File: src/rtl/caliptra_fpga_apb_sequencer_if.sv
// Host request/response channel and APB master bus of the APB sequencer.
// slave = sequencer view; master = host plus APB slave environment view.
interface caliptra_fpga_apb_sequencer_if #(
  parameter int ADDR_W = 32,
  parameter int DATA_W = 32,
  parameter int USER_W = 32
);
  logic              req_valid;
  logic              req_ready;
  logic              req_write;
  logic [ADDR_W-1:0] req_addr;
  logic [DATA_W-1:0] req_wdata;
  logic [2:0]        req_prot;
  logic [USER_W-1:0] req_user;

  logic              rsp_valid;
  logic              rsp_ready;
  logic [DATA_W-1:0] rsp_rdata;
  logic              rsp_err;
  logic              rsp_timeout;

  logic              psel;
  logic              penable;
  logic              pwrite;
  logic [ADDR_W-1:0] paddr;
  logic [DATA_W-1:0] pwdata;
  logic [2:0]        pprot;
  logic [USER_W-1:0] pauser;
  logic [DATA_W-1:0] prdata;
  logic              pready;
  logic              pslverr;

  modport slave (
    input  req_valid, req_write, req_addr, req_wdata, req_prot, req_user,
    input  rsp_ready, prdata, pready, pslverr,
    output req_ready, rsp_valid, rsp_rdata, rsp_err, rsp_timeout,
    output psel, penable, pwrite, paddr, pwdata, pprot, pauser
  );

  modport master (
    output req_valid, req_write, req_addr, req_wdata, req_prot, req_user,
    output rsp_ready, prdata, pready, pslverr,
    input  req_ready, rsp_valid, rsp_rdata, rsp_err, rsp_timeout,
    input  psel, penable, pwrite, paddr, pwdata, pprot, pauser
  );
endinterface

File: src/rtl/caliptra_fpga_apb_sequencer.sv
// One posted request -> APB SETUP/ACCESS with bounded PREADY wait -> held response; accept-to-rsp_valid >= 3 cycles.
// Single outstanding txn, response held until rsp_ready; CALIPTRA_FPGA_APB_TXN_COUNT_EN adds txn/err counters.
module caliptra_fpga_apb_sequencer #(
  parameter int ADDR_W         = 32,
  parameter int DATA_W         = 32,
  parameter int USER_W         = 32,
  parameter int TIMEOUT_CYCLES = 1024
) (
  input  logic                         aclk,
  input  logic                         rstn,
  caliptra_fpga_apb_sequencer_if.slave bus,
  output logic                         busy,
  output logic [31:0]                  txn_count,
  output logic [31:0]                  err_count
);

  localparam int               CNT_W     = $clog2(TIMEOUT_CYCLES + 1);
  localparam logic [CNT_W-1:0] WAIT_LAST = CNT_W'(TIMEOUT_CYCLES - 1);

  if (TIMEOUT_CYCLES < 1) begin : g_bad_timeout
    $error("TIMEOUT_CYCLES must be >= 1");
  end

  typedef enum logic [1:0] {
    IDLE   = 2'd0,
    SETUP  = 2'd1,
    ACCESS = 2'd2,
    RESP   = 2'd3
  } state_t;

  state_t            state;
  logic [CNT_W-1:0]  wait_cnt;
  logic              req_ready_q;
  logic              busy_q;
  logic              psel_q;
  logic              penable_q;
  logic              pwrite_q;
  logic [ADDR_W-1:0] paddr_q;
  logic [DATA_W-1:0] pwdata_q;
  logic [2:0]        pprot_q;
  logic [USER_W-1:0] pauser_q;
  logic              rsp_valid_q;
  logic [DATA_W-1:0] rsp_rdata_q;
  logic              rsp_err_q;
  logic              rsp_timeout_q;

  // Every output is a flop, so nothing on the request or PREADY side reaches the APB pins combinationally.
  always_ff @(posedge aclk or negedge rstn) begin
    if (!rstn) begin
      state         <= IDLE;
      wait_cnt      <= '0;
      req_ready_q   <= 1'b0;
      busy_q        <= 1'b0;
      psel_q        <= 1'b0;
      penable_q     <= 1'b0;
      pwrite_q      <= 1'b0;
      paddr_q       <= '0;
      pwdata_q      <= '0;
      pprot_q       <= '0;
      pauser_q      <= '0;
      rsp_valid_q   <= 1'b0;
      rsp_rdata_q   <= '0;
      rsp_err_q     <= 1'b0;
      rsp_timeout_q <= 1'b0;
    end else begin
      case (state)
        IDLE: begin
          if (bus.req_valid && req_ready_q) begin
            state       <= SETUP;
            req_ready_q <= 1'b0;
            busy_q      <= 1'b1;
            psel_q      <= 1'b1;
            penable_q   <= 1'b0;
            pwrite_q    <= bus.req_write;
            paddr_q     <= bus.req_addr;
            pwdata_q    <= bus.req_wdata;
            pprot_q     <= bus.req_prot;
            pauser_q    <= bus.req_user;
            wait_cnt    <= '0;
          end else begin
            req_ready_q <= 1'b1;
          end
        end

        SETUP: begin
          state     <= ACCESS;
          penable_q <= 1'b1;
        end

        ACCESS: begin
          // PREADY on the final allowed cycle still counts as a normal completion.
          if (bus.pready) begin
            state         <= RESP;
            psel_q        <= 1'b0;
            penable_q     <= 1'b0;
            rsp_valid_q   <= 1'b1;
            rsp_rdata_q   <= pwrite_q ? '0 : bus.prdata;
            rsp_err_q     <= bus.pslverr;
            rsp_timeout_q <= 1'b0;
          end else if (wait_cnt == WAIT_LAST) begin
            state         <= RESP;
            psel_q        <= 1'b0;
            penable_q     <= 1'b0;
            rsp_valid_q   <= 1'b1;
            rsp_rdata_q   <= '0;
            rsp_err_q     <= 1'b1;
            rsp_timeout_q <= 1'b1;
            wait_cnt      <= wait_cnt + CNT_W'(1);
          end else begin
            wait_cnt <= wait_cnt + CNT_W'(1);
          end
        end

        RESP: begin
          if (bus.rsp_ready) begin
            state         <= IDLE;
            busy_q        <= 1'b0;
            req_ready_q   <= 1'b1;
            rsp_valid_q   <= 1'b0;
            rsp_rdata_q   <= '0;
            rsp_err_q     <= 1'b0;
            rsp_timeout_q <= 1'b0;
          end
        end

        default: state <= IDLE;
      endcase
    end
  end

  assign bus.req_ready   = req_ready_q;
  assign bus.psel        = psel_q;
  assign bus.penable     = penable_q;
  assign bus.pwrite      = pwrite_q;
  assign bus.paddr       = paddr_q;
  assign bus.pwdata      = pwdata_q;
  assign bus.pprot       = pprot_q;
  assign bus.pauser      = pauser_q;
  assign bus.rsp_valid   = rsp_valid_q;
  assign bus.rsp_rdata   = rsp_rdata_q;
  assign bus.rsp_err     = rsp_err_q;
  assign bus.rsp_timeout = rsp_timeout_q;
  assign busy            = busy_q;

`ifdef CALIPTRA_FPGA_APB_TXN_COUNT_EN
  logic        rsp_hs;
  logic [31:0] txn_q;
  logic [31:0] err_q;

  // rsp_valid_q is only ever set in RESP, so this is exactly the response handshake.
  assign rsp_hs = rsp_valid_q && bus.rsp_ready;

  always_ff @(posedge aclk or negedge rstn) begin
    if (!rstn) begin
      txn_q <= '0;
      err_q <= '0;
    end else if (rsp_hs) begin
      txn_q <= txn_q + 32'd1;
      if (rsp_err_q) begin
        err_q <= err_q + 32'd1;
      end
    end
  end

  assign txn_count = txn_q;
  assign err_count = err_q;
`else
  assign txn_count = '0;
  assign err_count = '0;
`endif

endmodule
File: src/flat_wrapper.sv
// flat-port wrapper written by rule: the top's interface ports become plain ports
module caliptra_fpga_apb_sequencer_flat 
#(
  parameter int ADDR_W         = 32,
  parameter int DATA_W         = 32,
  parameter int USER_W         = 32,
  parameter int TIMEOUT_CYCLES = 1024
)
  (aclk, rstn, busy, txn_count, err_count, bus_req_valid, bus_req_write, bus_req_addr, bus_req_wdata, bus_req_prot, bus_req_user, bus_rsp_ready, bus_prdata, bus_pready, bus_pslverr, bus_req_ready, bus_rsp_valid, bus_rsp_rdata, bus_rsp_err, bus_rsp_timeout, bus_psel, bus_penable, bus_pwrite, bus_paddr, bus_pwdata, bus_pprot, bus_pauser);
  caliptra_fpga_apb_sequencer_if #(.ADDR_W(ADDR_W), .DATA_W(DATA_W), .USER_W(USER_W)) bus_i ();
  input  logic aclk;
  input  logic rstn;
  output logic busy;
  output logic [31:0] txn_count;
  output logic [31:0] err_count;
  input wire logic [$bits(bus_i.req_valid)-1:0] bus_req_valid;
  input wire logic [$bits(bus_i.req_write)-1:0] bus_req_write;
  input wire logic [$bits(bus_i.req_addr)-1:0] bus_req_addr;
  input wire logic [$bits(bus_i.req_wdata)-1:0] bus_req_wdata;
  input wire logic [$bits(bus_i.req_prot)-1:0] bus_req_prot;
  input wire logic [$bits(bus_i.req_user)-1:0] bus_req_user;
  input wire logic [$bits(bus_i.rsp_ready)-1:0] bus_rsp_ready;
  input wire logic [$bits(bus_i.prdata)-1:0] bus_prdata;
  input wire logic [$bits(bus_i.pready)-1:0] bus_pready;
  input wire logic [$bits(bus_i.pslverr)-1:0] bus_pslverr;
  output wire logic [$bits(bus_i.req_ready)-1:0] bus_req_ready;
  output wire logic [$bits(bus_i.rsp_valid)-1:0] bus_rsp_valid;
  output wire logic [$bits(bus_i.rsp_rdata)-1:0] bus_rsp_rdata;
  output wire logic [$bits(bus_i.rsp_err)-1:0] bus_rsp_err;
  output wire logic [$bits(bus_i.rsp_timeout)-1:0] bus_rsp_timeout;
  output wire logic [$bits(bus_i.psel)-1:0] bus_psel;
  output wire logic [$bits(bus_i.penable)-1:0] bus_penable;
  output wire logic [$bits(bus_i.pwrite)-1:0] bus_pwrite;
  output wire logic [$bits(bus_i.paddr)-1:0] bus_paddr;
  output wire logic [$bits(bus_i.pwdata)-1:0] bus_pwdata;
  output wire logic [$bits(bus_i.pprot)-1:0] bus_pprot;
  output wire logic [$bits(bus_i.pauser)-1:0] bus_pauser;
  assign bus_i.req_valid = bus_req_valid;
  assign bus_i.req_write = bus_req_write;
  assign bus_i.req_addr = bus_req_addr;
  assign bus_i.req_wdata = bus_req_wdata;
  assign bus_i.req_prot = bus_req_prot;
  assign bus_i.req_user = bus_req_user;
  assign bus_i.rsp_ready = bus_rsp_ready;
  assign bus_i.prdata = bus_prdata;
  assign bus_i.pready = bus_pready;
  assign bus_i.pslverr = bus_pslverr;
  assign bus_req_ready = bus_i.req_ready;
  assign bus_rsp_valid = bus_i.rsp_valid;
  assign bus_rsp_rdata = bus_i.rsp_rdata;
  assign bus_rsp_err = bus_i.rsp_err;
  assign bus_rsp_timeout = bus_i.rsp_timeout;
  assign bus_psel = bus_i.psel;
  assign bus_penable = bus_i.penable;
  assign bus_pwrite = bus_i.pwrite;
  assign bus_paddr = bus_i.paddr;
  assign bus_pwdata = bus_i.pwdata;
  assign bus_pprot = bus_i.pprot;
  assign bus_pauser = bus_i.pauser;
  caliptra_fpga_apb_sequencer #(.ADDR_W(ADDR_W), .DATA_W(DATA_W), .USER_W(USER_W), .TIMEOUT_CYCLES(TIMEOUT_CYCLES)) u_core (.aclk(aclk), .rstn(rstn), .bus(bus_i), .busy(busy), .txn_count(txn_count), .err_count(err_count));
endmodule
File: config.mk
export PLATFORM = ihp-sg13g2
export DESIGN_NAME = caliptra_fpga_apb_sequencer_flat
export DESIGN_NICKNAME = d
export VERILOG_FILES = /design/src/rtl/caliptra_fpga_apb_sequencer_if.sv /design/src/rtl/caliptra_fpga_apb_sequencer.sv /design/src/flat_wrapper.sv
export SDC_FILE = /design/constraint.sdc
export NUM_CORES = 1
export LEC_CHECK = 0
export ABC_AREA = 1
export ABC_CLOCK_PERIOD_IN_PS = 1160
export BUFFER_PORTS_ARGS = -buffer_cell sg13g2_buf_4
export CAP_MARGIN = 20
export CELL_PAD_IN_SITES_DETAIL_PLACEMENT = 0
export CELL_PAD_IN_SITES_GLOBAL_PLACEMENT = 1
export CORE_MARGIN = 24
export CORE_UTILIZATION = 37
export DETAILED_ROUTE_END_ITERATION = 10
export PLACE_DENSITY = 0.91
export SYNTH_ARGS = -nofsm -noshare
export SYNTH_HDL_FRONTEND = slang
export SYNTH_SLANG_ARGS = --single-unit
File: constraint.sdc
create_clock -name aclk -period 1.16 [get_ports aclk]
set_input_delay 0.232 -clock aclk [delete_from_list [all_inputs] [get_ports aclk]]
set_output_delay 0.232 -clock aclk [all_outputs]
set_load 0.03 [all_outputs]
**After elaboration in Yosys (flattened, before gate mapping)**

Index checks and enable logic that the tools add are counted.

- Bits of input ports: 138
- Output and inout bits: 203
- Logic and storage cells: 69
- Flip-flop bits (word level): 152

- Reductions and logical operators: 14
- Muxes and demuxes: 31
- $add $sub $neg: 1
- Eq/ne operators: 8

Operators with widths:

| kind | number |
|---|---|
| $mux 32 | 4 |
| $pmux 32 s2 | 1 |
| $mux 11 | 2 |
| $pmux 11 s2 | 1 |
| $reduce_and 3->1 | 6 |
| $pmux 1 s2 | 6 |
| $add 11x1->11 const B | 1 |
| $eq 11x10->1 const B | 1 |
| $mux 1 | 11 |
| $mux 2 | 4 |
| $pmux 2 s4 | 1 |
| $reduce_bool 2->1 | 3 |
| $eq 2x2->1 const B | 2 |
| $ne 2x2->1 const B | 2 |
| $reduce_and 2->1 | 2 |
| $ne 3x2->1 const B | 1 |
| $pmux 1 s3 | 1 |
| $reduce_bool 3->1 | 1 |
| $eq 2x1->1 const B | 1 |
| $logic_not 2->1 | 1 |
| $ne 2x1->1 const B | 1 |
| $logic_and 1x1->1 | 1 |

**Longest topological paths before layout**

Gate-level depths: netlist of the first run.

- Depth after elaboration: 4
- Depth in mapped cells: 10
- Mapped depth without buffers: 8

**Least setup slack after synthesis of the first run**

OpenSTA, ideal clock, no wires.

- Path type: reg2reg
- Start: register u_core.req_ready_q (netlist: u_core.bus.req_ready)
- End: register u_core.pwrite_q (netlist: u_core.bus.pwrite)
- Setup time: 123 ps
- Required time: 1037 ps
- Cell stages (with the launch flop): 7
- Path buffers: 3
- Arrival: 970 ps
- Period minus slack after synthesis: 1093 ps
- Setup slack: 67 ps
- Path through: dfrbpq_1 nand2_1 nand2b_1 buf_1 buf_1 buf_2 mux2_1

- Longest elaborated chain between the ends: 2

Ends and longest elaborated chain:

| item | line | source |
|---|---|---|
| from (decl) | caliptra_fpga_apb_sequencer.sv:33 | `logic req_ready_q;` |
| from (signal assigned) | caliptra_fpga_apb_sequencer.sv:52 | `req_ready_q <= 1'b0;` |
| from (signal assigned) | caliptra_fpga_apb_sequencer.sv:70 | `req_ready_q <= 1'b0;` |
| from (signal assigned) | caliptra_fpga_apb_sequencer.sv:81 | `req_ready_q <= 1'b1;` |
| $logic_and 1x1->1 | caliptra_fpga_apb_sequencer.sv:68 | `if (bus.req_valid && req_ready_q) begin` |
| $reduce_and 2->1 (no line) | -- |  |
| to (signal assigned) | caliptra_fpga_apb_sequencer.sv:74 | `pwrite_q <= bus.req_write;` |
| to (decl) | caliptra_fpga_apb_sequencer.sv:37 | `logic pwrite_q;` |

Every way passes these cells.
A chain may end at the register's enable or synchronous reset.

**Worst setup path after layout of the first run**

- Start: register u_core.wait_cnt[7]
- End: register u_core.rsp_timeout_q (netlist: u_core.bus.rsp_timeout)

- Longest elaborated chain between the ends: 3

Ends and longest elaborated chain:

| item | line | source |
|---|---|---|
| from (decl) | caliptra_fpga_apb_sequencer.sv:32 | `logic [CNT_W-1:0] wait_cnt;` |
| from (signal assigned) | caliptra_fpga_apb_sequencer.sv:108 | `wait_cnt <= wait_cnt + CNT_W'(1);` |
| from (signal assigned) | caliptra_fpga_apb_sequencer.sv:110 | `wait_cnt <= wait_cnt + CNT_W'(1);` |
| $eq 11x10->1 | caliptra_fpga_apb_sequencer.sv:100 | `end else if (wait_cnt == WAIT_LAST) begin` |
| $ne 3x2->1 (no line) | -- |  |
| $reduce_and 3->1 (no line) | -- |  |
| to (signal assigned) | caliptra_fpga_apb_sequencer.sv:99 | `rsp_timeout_q <= 1'b0;` |
| to (signal assigned) | caliptra_fpga_apb_sequencer.sv:107 | `rsp_timeout_q <= 1'b1;` |
| to (signal assigned) | caliptra_fpga_apb_sequencer.sv:122 | `rsp_timeout_q <= 1'b0;` |
| to (decl) | caliptra_fpga_apb_sequencer.sv:45 | `logic rsp_timeout_q;` |

Every way passes these cells.

==> parameters.txt, run 1 <==
Parameter                              Value

Run status
  Result of the run ... complete, but fails checks
  Failing checks ... max-fanout violations

Layout
  Fill cell total of the finished layout ... 1602
  Leading cell types in the layout, fill and taps excluded ... sg13g2_buf_4 (289), sg13g2_dfrbpq_1 (149), sg13g2_mux2_1 (100)
  Area growth from synthesis to final layout ... 52.9%
  Number of nets in the layout ... between 1000 and 1500
  Share of layout cells above drive strength 1 ... around 47%
  Most common library cell in the layout ignoring fill and taps ... sg13g2_buf_4
  Combined area of the multi-input logic cells ... 3420 um2
  Area taken by flip-flops and latches ... between 7000 and 8000 um2
  Final std cell area, no fill ... approximately 18000 um2
  Antenna diodes ... 0

Critical path
  Crit path DAT ... ~1.4 ns
  Crit Path Max Fanout ... 8
  Critical path class ... reg -> reg
  Worst Setup Start Kind ... register
  CP Data Required Time ... 1.41 ns
  Capturing element type of the critical path ... register

Placement
  RePlAce Congestion ... around 0.6
  Post-Place Setup Slack ... -0.00831 ns
  Post-DP Area ... ~16000 um2
  Buffers added on ports ... about 280
  Final HPWL DP ... 25.8 mm

Timing
  Post-Route Skew ... just under 0.005 ns
  Max-fanout violation count ... 1
  Time the worst path needs with I/O delays and setup ... between 1 and 1.5 ns
  Max-slew headroom ... between 90% and 100%
  Max Fclk ... just under 900 MHz
  Worst Max-Slew Pin Slew ... around 0.25 ns
  Post-Route Hold Slack ... around 0.040 ns
  Number of endpoints failing setup at the final stage ... 0
  Endpoints failing hold ... 0
  Slew Viols, Final ... 0
  Slack of the critical path ... 0.0229 ns
  Share of the clock period used by the worst path ... a little over nine tenths
  Unrepaired setup endpoints after global routing ... true

Floorplanning
  Std cell rows ... 46
  Die span in x ... around 230 um
  # Taps ... 0
  Initial Utilization ... 37.9%
  Core box area ... ~31000 um2
  Die Area ... between 50000 and 60000 um2
  Number of top-level design ports ... roughly 340
  Die span in y ... approximately 230 um

Route
  Number of optimization iterations in the first detailed-route pass ... 4
  Avg Vias per Cell ... ~5
  Routed wirelength normalized by instance count ... approximately 33 um
  DRC violation count after routing ... 0
  Sum of routed wire length over all layers ... between 30 and 40 mm
  DRC violation total after the first TritonRoute iteration ... 130
  Post-DRT Antenna Nets ... 0
  Vias after detailed routing ... between 4000 and 5000

Synthesis
  Cell Area, Synth ... 11700 um2
  Mapped Avg Cell Area ... ~22 um2
  Count of warnings emitted by yosys ... 1
  Yosys reg bits ... 152
  Library cell with the largest summed area after synthesis ... sg13g2_dfrbpq_1
  Leading cell types by total area after synthesis ... sg13g2_dfrbpq_1 (64%), sg13g2_mux2_1 (16%), sg13g2_nand2_2 (6.0%)
  Number of instances in the synthesized netlist ... between 500 and 600
  Synth top area share ... 63.7%
  Register area share after synthesis ... between 60% and 70%
  Synth cell types ... 25

Clocking
  Number of H-tree levels ... 5
  Worst skew pair latency ... 0.37 ns
  Clock tree from TritonCTS ... done
  Number of CTS-inserted buffers ... 49
  Total number of clock tree sinks ... about 150
  Clock-pin transition on the worst setup and hold timing paths ... 0.02 ns
  Clock Root Buffer ... sg13g2_buf_8
  Post-cts hold buffer count ... 0
  Buffers from clock root to sink, at most ... 3

Global route
  Wire length of the first global-routing pass ... roughly 44 mm
  Total Routing Usage GR ... 8.05%
  Number of antenna violations at the first check in global routing ... 0
  Pin count of the biggest net entering global routing ... 17
  Total congestion overflow ... 0
  Via count of the first global-routing pass ... between 5000 and 6000

Pwr
  Pwr dens ... about 1400 nW/um2
  Static Leakage ... roughly 1 uW
  Peak supply drop ... between 15000 and 20000 uV

Run
  Total of max-cap violations ... 0

Worst hold path
  Worst hold path class ... in -> reg
## flip-flops by register name (all words and copies together) (netlist names)
register / flops
u_core.state: 2
u_core.bus.pprot: 3
u_core.bus.rsp_timeout: 1
u_core.bus.rsp_valid: 1
u_core.bus.rsp_err: 1
u_core.bus.req_ready: 1
u_core.bus.penable: 1
u_core.bus.psel: 1
u_core.wait_cnt: 11
u_core.bus.pwdata: 32
u_core.busy: 1
u_core.bus.rsp_rdata: 32
u_core.bus.pauser: 32
u_core.bus.paddr: 32
u_core.bus.pwrite: 1
## layer usage
layer	vias to the layer above	part of all wire (%)	global-route usage (%)	wire, um
Metal5	-	0	0	0
Metal2	2049	57	20.5	17400
Metal1	2515	-	-	-
Metal3	36	42	12.3	12900
Metal4	0	1.2	0.231	354
## cells by family (layout without fill, tap and decap cells)
group	after synthesis	count (layout)	synth area share [%]
AND/OR/NAND/NOR	159	159	12.5
flip-flops	152	152	63.7
multiplexers	100	100	15.5
buffers and inverters	99	433	7.11
AO/OA/AOI/OAI	13	13	1.10
other	1	64	0.0621
## worst paths after layout
kind,from,endpoint,slack [ns],cells past startpoint
max,u_core.wait_cnt[7],u_core.bus.rsp_timeout,0.02,9
min,bus_prdata[1],u_core.bus.rsp_rdata[1],0.04,3
max reg2reg,u_core.wait_cnt[7],u_core.bus.rsp_timeout,0.02,9
min reg2reg,u_core.bus.rsp_rdata[31],u_core.bus.rsp_rdata[31],0.29,2
max in group asynchronous,rstn,u_core.bus.pwdata[29],0.41,5
min in group asynchronous,rstn,u_core.bus.paddr[5],0.22,2
## cells in the mapped netlist
master / instances
sg13g2_a21o_1: 3
sg13g2_a21oi_1: 5
sg13g2_and2_1: 1
sg13g2_buf_1: 70
sg13g2_buf_16: 3
sg13g2_buf_2: 9
sg13g2_buf_4: 1
sg13g2_dfrbpq_1: 152
sg13g2_inv_1: 14
sg13g2_inv_2: 2
sg13g2_mux2_1: 100
sg13g2_nand2_1: 57
sg13g2_nand2_2: 64
sg13g2_nand2b_1: 6
sg13g2_nand3_1: 7
sg13g2_nand4_1: 2
sg13g2_nor2_1: 11
sg13g2_nor2_2: 1
sg13g2_nor2b_1: 1
sg13g2_nor3_1: 6
sg13g2_nor3_2: 1
sg13g2_nor4_1: 1
sg13g2_nor4_2: 1
sg13g2_o21ai_1: 5
sg13g2_tielo: 1
## per-stage QoR
| step | power, uW | TNS, ns | instances | utilization [%] |
|---|---|---|---|---|
| floorplan | 16000 | 0 | 587 | - |
| CTS | 26000 | 0 | 920 | 57.6 |
| finish | 25900 | 0 | 921 | 57.9 |
| global placement | 19900 | 0 | 860 | 52.6 |
| detailed placement | 20100 | -0.0113 | 863 | 52.6 |
| global route | 27000 | -1.44 | 921 | 57.9 |
## repair_timing
item                                    in CTS  in global routing
gates resized for setup                      0                 16
setup buffers                                0                  1
endpoints found under the setup margin       0                123
## critical path, stage by stage (launching register included)
cell and delay (ns):
sg13g2_dfrbpq_1 0.20, sg13g2_nand2_1 0.08, sg13g2_nor2_2 0.07, sg13g2_nand4_1 0.18, sg13g2_nand2_2 0.07, sg13g2_nand3_1 0.13
sg13g2_buf_8 0.13, sg13g2_buf_4 0.09, sg13g2_nand2_1 0.04, sg13g2_nand2_1 0.04
## power by group
group | total [uW] | switching (uW) | internal, uW
sequential | 11400 | 930 | 10500
clock | 5890 | 1790 | 4100
combinational | 8580 | 4420 | 4150
## area by class of cell
cell class,instances,area share [%]
clock inverters,8,0.244
repair buffers,360,27.4
tie cells,64,2.60
clock buffers,49,8.42
inverters,16,0.518
multi-input cells,272,19.1
flip-flops and latches,152,41.7
No activity file was read; power rests on OpenSTA's default activity.
==> run 2: changes to the inputs <==
- HOLD_SLACK_MARGIN: not set -> 0.06
==> run 2 against run 1 <==
The flow still finishes with violations (max-fanout violations). First-iteration DRC count up 61%. Non-clock buffer count up 131. Sequential power about the same. Global-route usage up 0.94 points. Sequential cell count unchanged. Register-to-register slack worse by 0.02 ns. Count of clock-buffer cells in the layout unchanged. Clock skew about the same. Critical path depth unchanged. Via count up 16%. Die area unchanged. Cell count up 14%. Critical endpoint is now u_core.bus.rsp_rdata[4]. Largest cell class unchanged.
==> parameters.txt, run 2 (synthesis results as in run 1) <==
Parameter                              Value

Critical path
  Worst reg2reg path startpoint ... u_core.wait_cnt[7]
  CP top delay family ... simple AND/OR/NAND/NOR gates
  Reg2reg path depth ... 9
  Slowest stage cell, crit path ... sg13g2_dfrbpq_1
  Worst Setup Start Kind ... register
  Worst path buffer plus inverter count ... 2
  CP Data Required Time ... 1.41 ns
  Worst flop-to-flop path endpoint ... u_core.bus.rsp_rdata[4]
  Crit path DAT ... ~1.4 ns
  Cell-by-cell listing of the critical path ... nand2_1 > nor2_2 > nand4_1 > nand2_2 > nand3_1 > buf_8 > buf_4 > nand2_2 > nand2_2
  Cell with the most instances on the worst path ... sg13g2_nand2_2
  Capturing element type of the critical path ... register
  Critical path class ... reg -> reg
  Delay of the slowest critical-path stage ... around 0.2 ns
  Register-to-register path setup slack ... about 0.0068 ns
  Crit Path Max Fanout ... 8

Global route
  Total congestion overflow ... 0
  Via count of the first global-routing pass ... between 5000 and 6000
  Total Routing Usage GR ... around 9%
  Number of antenna violations at the first check in global routing ... 0
  Pin count of the biggest net entering global routing ... 17
  Wire length of the first global-routing pass ... roughly 50 mm

Clocking
  Clock-pin transition on the worst setup and hold timing paths ... approximately 0.030 ns
  Total number of clock tree sinks ... ~150
  Number of H-tree levels ... 5
  Clock Root Buffer ... sg13g2_buf_8
  Worst skew pair latency ... 0.37 ns
  Clock tree from TritonCTS ... done
  Number of CTS-inserted buffers ... a little under 50
  Buffers from clock root to sink, at most ... 3

Route
  Routed wirelength normalized by instance count ... about 33 um
  Avg Vias per Cell ... around 5
  Routed wl Metal4 ... 475 um
  Sum of routed wire length over all layers ... between 30 and 40 mm
  DRC violation count after routing ... 0
  Vias after detailed routing ... ~5300
  Wire length on Metal2 ... ~20 mm
  DRC violation total after the first TritonRoute iteration ... approximately 210
  Amount of wire on Metal3 after detailed routing ... ~14 mm
  Post-DRT Antenna Nets ... 0
  Number of optimization iterations in the first detailed-route pass ... 4

Floorplanning
  Die Area ... between 50000 and 60000 um2
  Die span in x ... 226 um
  Core box area ... 30900 um2
  Number of top-level design ports ... roughly 340
  Die span in y ... between 200 and 250 um
  Initial Utilization ... between 30% and 40%
  # Taps ... 0
  Std cell rows ... 46

Layout
  Area growth from synthesis to final layout ... 71.1%
  Share of layout cells above drive strength 1 ... about two fifths
  Utilization after layout ... 64.8%
  Leading cell types in the layout, fill and taps excluded ... sg13g2_buf_4 (289), sg13g2_dfrbpq_1 (149), sg13g2_dlygate4sd3_1 (131)
  Number of nets in the layout ... 1184
  Final std cell area, no fill ... ~20000 um2
  Antenna diodes ... 0
  Fill cell total of the finished layout ... 1371
  Most common library cell in the layout ignoring fill and taps ... sg13g2_buf_4

Pwr
  Static Leakage ... 0.918 uW
  Pwr dens ... around 1300 nW/um2
  Peak supply drop ... between 10000 and 15000 uV

Run status
  Failing checks ... max-fanout violations
  Result of the run ... complete, but fails checks

Timing
  Post-Route Skew ... between 0.005 and 0.006 ns
  Number of endpoints failing setup at the final stage ... 0
  Post-Route Hold Slack ... around 0.09 ns
  Slew Viols, Final ... 0
  Share of the clock period used by the worst path ... 99.4%
  Worst Max-Slew Pin Slew ... between 0.2 and 0.25 ns
  Slack of the critical path ... a little under 0.007 ns
  Max-slew headroom ... between 90% and 100%
  Time the worst path needs with I/O delays and setup ... about 1.2 ns
  Unrepaired setup endpoints after global routing ... true
  Max-fanout violation count ... 1
  Accumulated negative setup slack ... 0 ns
  Max Fclk ... approximately 870 MHz
  Endpoints failing hold ... 0

Worst hold path
  Launch point of the worst hold path ... bus_req_user[19]
  Worst hold path class ... in -> reg
  Hold endpoint ... u_core.bus.pauser[19]
  Cells on Worst Hold Path ... 2

Placement
  Buffers added on ports ... 276
  Post-Place Setup Slack ... -0.00831 ns
  Post-DP Area ... about 16000 um2
  RePlAce Congestion ... around 0.6
  Final HPWL DP ... approximately 26 mm

Run
  Total of max-cap violations ... 0
## run 2: changes by cell type in the layout (fill, tap and decap cells not counted)
| cell | before | now |
|---|---|---|
| sg13g2_buf_8 | 43 | 42 |
| sg13g2_buf_1 | 49 | 50 |
| sg13g2_dlygate4sd3_1 | 0 | 131 |
## run 2: metrics by stage
stage | cells | power (uW)
2_1_floorplan | 587 | 16000
3_3_place_gp | 860 | 19900
3_5_place_dp | 863 | 20100
4_1_cts | 1051 | 26300
5_1_grt | 1052 | 27400
6_report | 1052 | 26400
## run 2: power breakdown
| group | internal [uW] | switching (uW) | total (uW) |
|---|---|---|---|
| sequential | 10500 | 984 | 11500 |
| combinational | 4350 | 4590 | 8950 |
| clock | 4110 | 1820 | 5930 |
| total | 19000 | 7400 | 26400 |
## run 2: worst max path at each step
stage	start	endpoint	slack (ns)	cells after the start
CTS	u_core.wait_cnt[3]	u_core.bus.rsp_rdata[12]	0.03	9
global route	u_core.wait_cnt[7]	u_core.bus.rsp_rdata[4]	-0.08	9
finish	u_core.wait_cnt[7]	u_core.bus.rsp_rdata[4]	0.007	9
global placement	bus_req_valid	u_core.bus.pwdata[24]	0.01	6
detailed placement	bus_req_valid	u_core.bus.paddr[26]	-0.008	7
floorplan	u_core.bus.req_ready	u_core.bus.pwrite	0.07	6
## run 2: what timing repair did
item,in CTS,in global routing
hold endpoints to repair,131,0
endpoints found under the setup margin,0,123
setup buffers,0,1
hold buffers,131,0
gates resized for setup,0,13
## run 2: area by class of cell
| class | instances | area, um2 | area share, % |
|---|---|---|---|
| sequential | 152 | 7450 | 37.3 |
| timing repair buffer | 491 | 7020 | 35.1 |
| multi-input combinational | 272 | 3420 | 17.1 |
| clock buffer | 49 | 1500 | 7.52 |
| tie | 64 | 464 | 2.32 |
| inverter | 16 | 92.5 | 0.463 |
| clock inverter | 8 | 43.5 | 0.218 |
## run 2: routing by layer
layer	track usage, %	share of wire, %
Metal5	0	0
Metal4	0.103	1.4
Metal3	12.8	39
Metal2	24.4	59
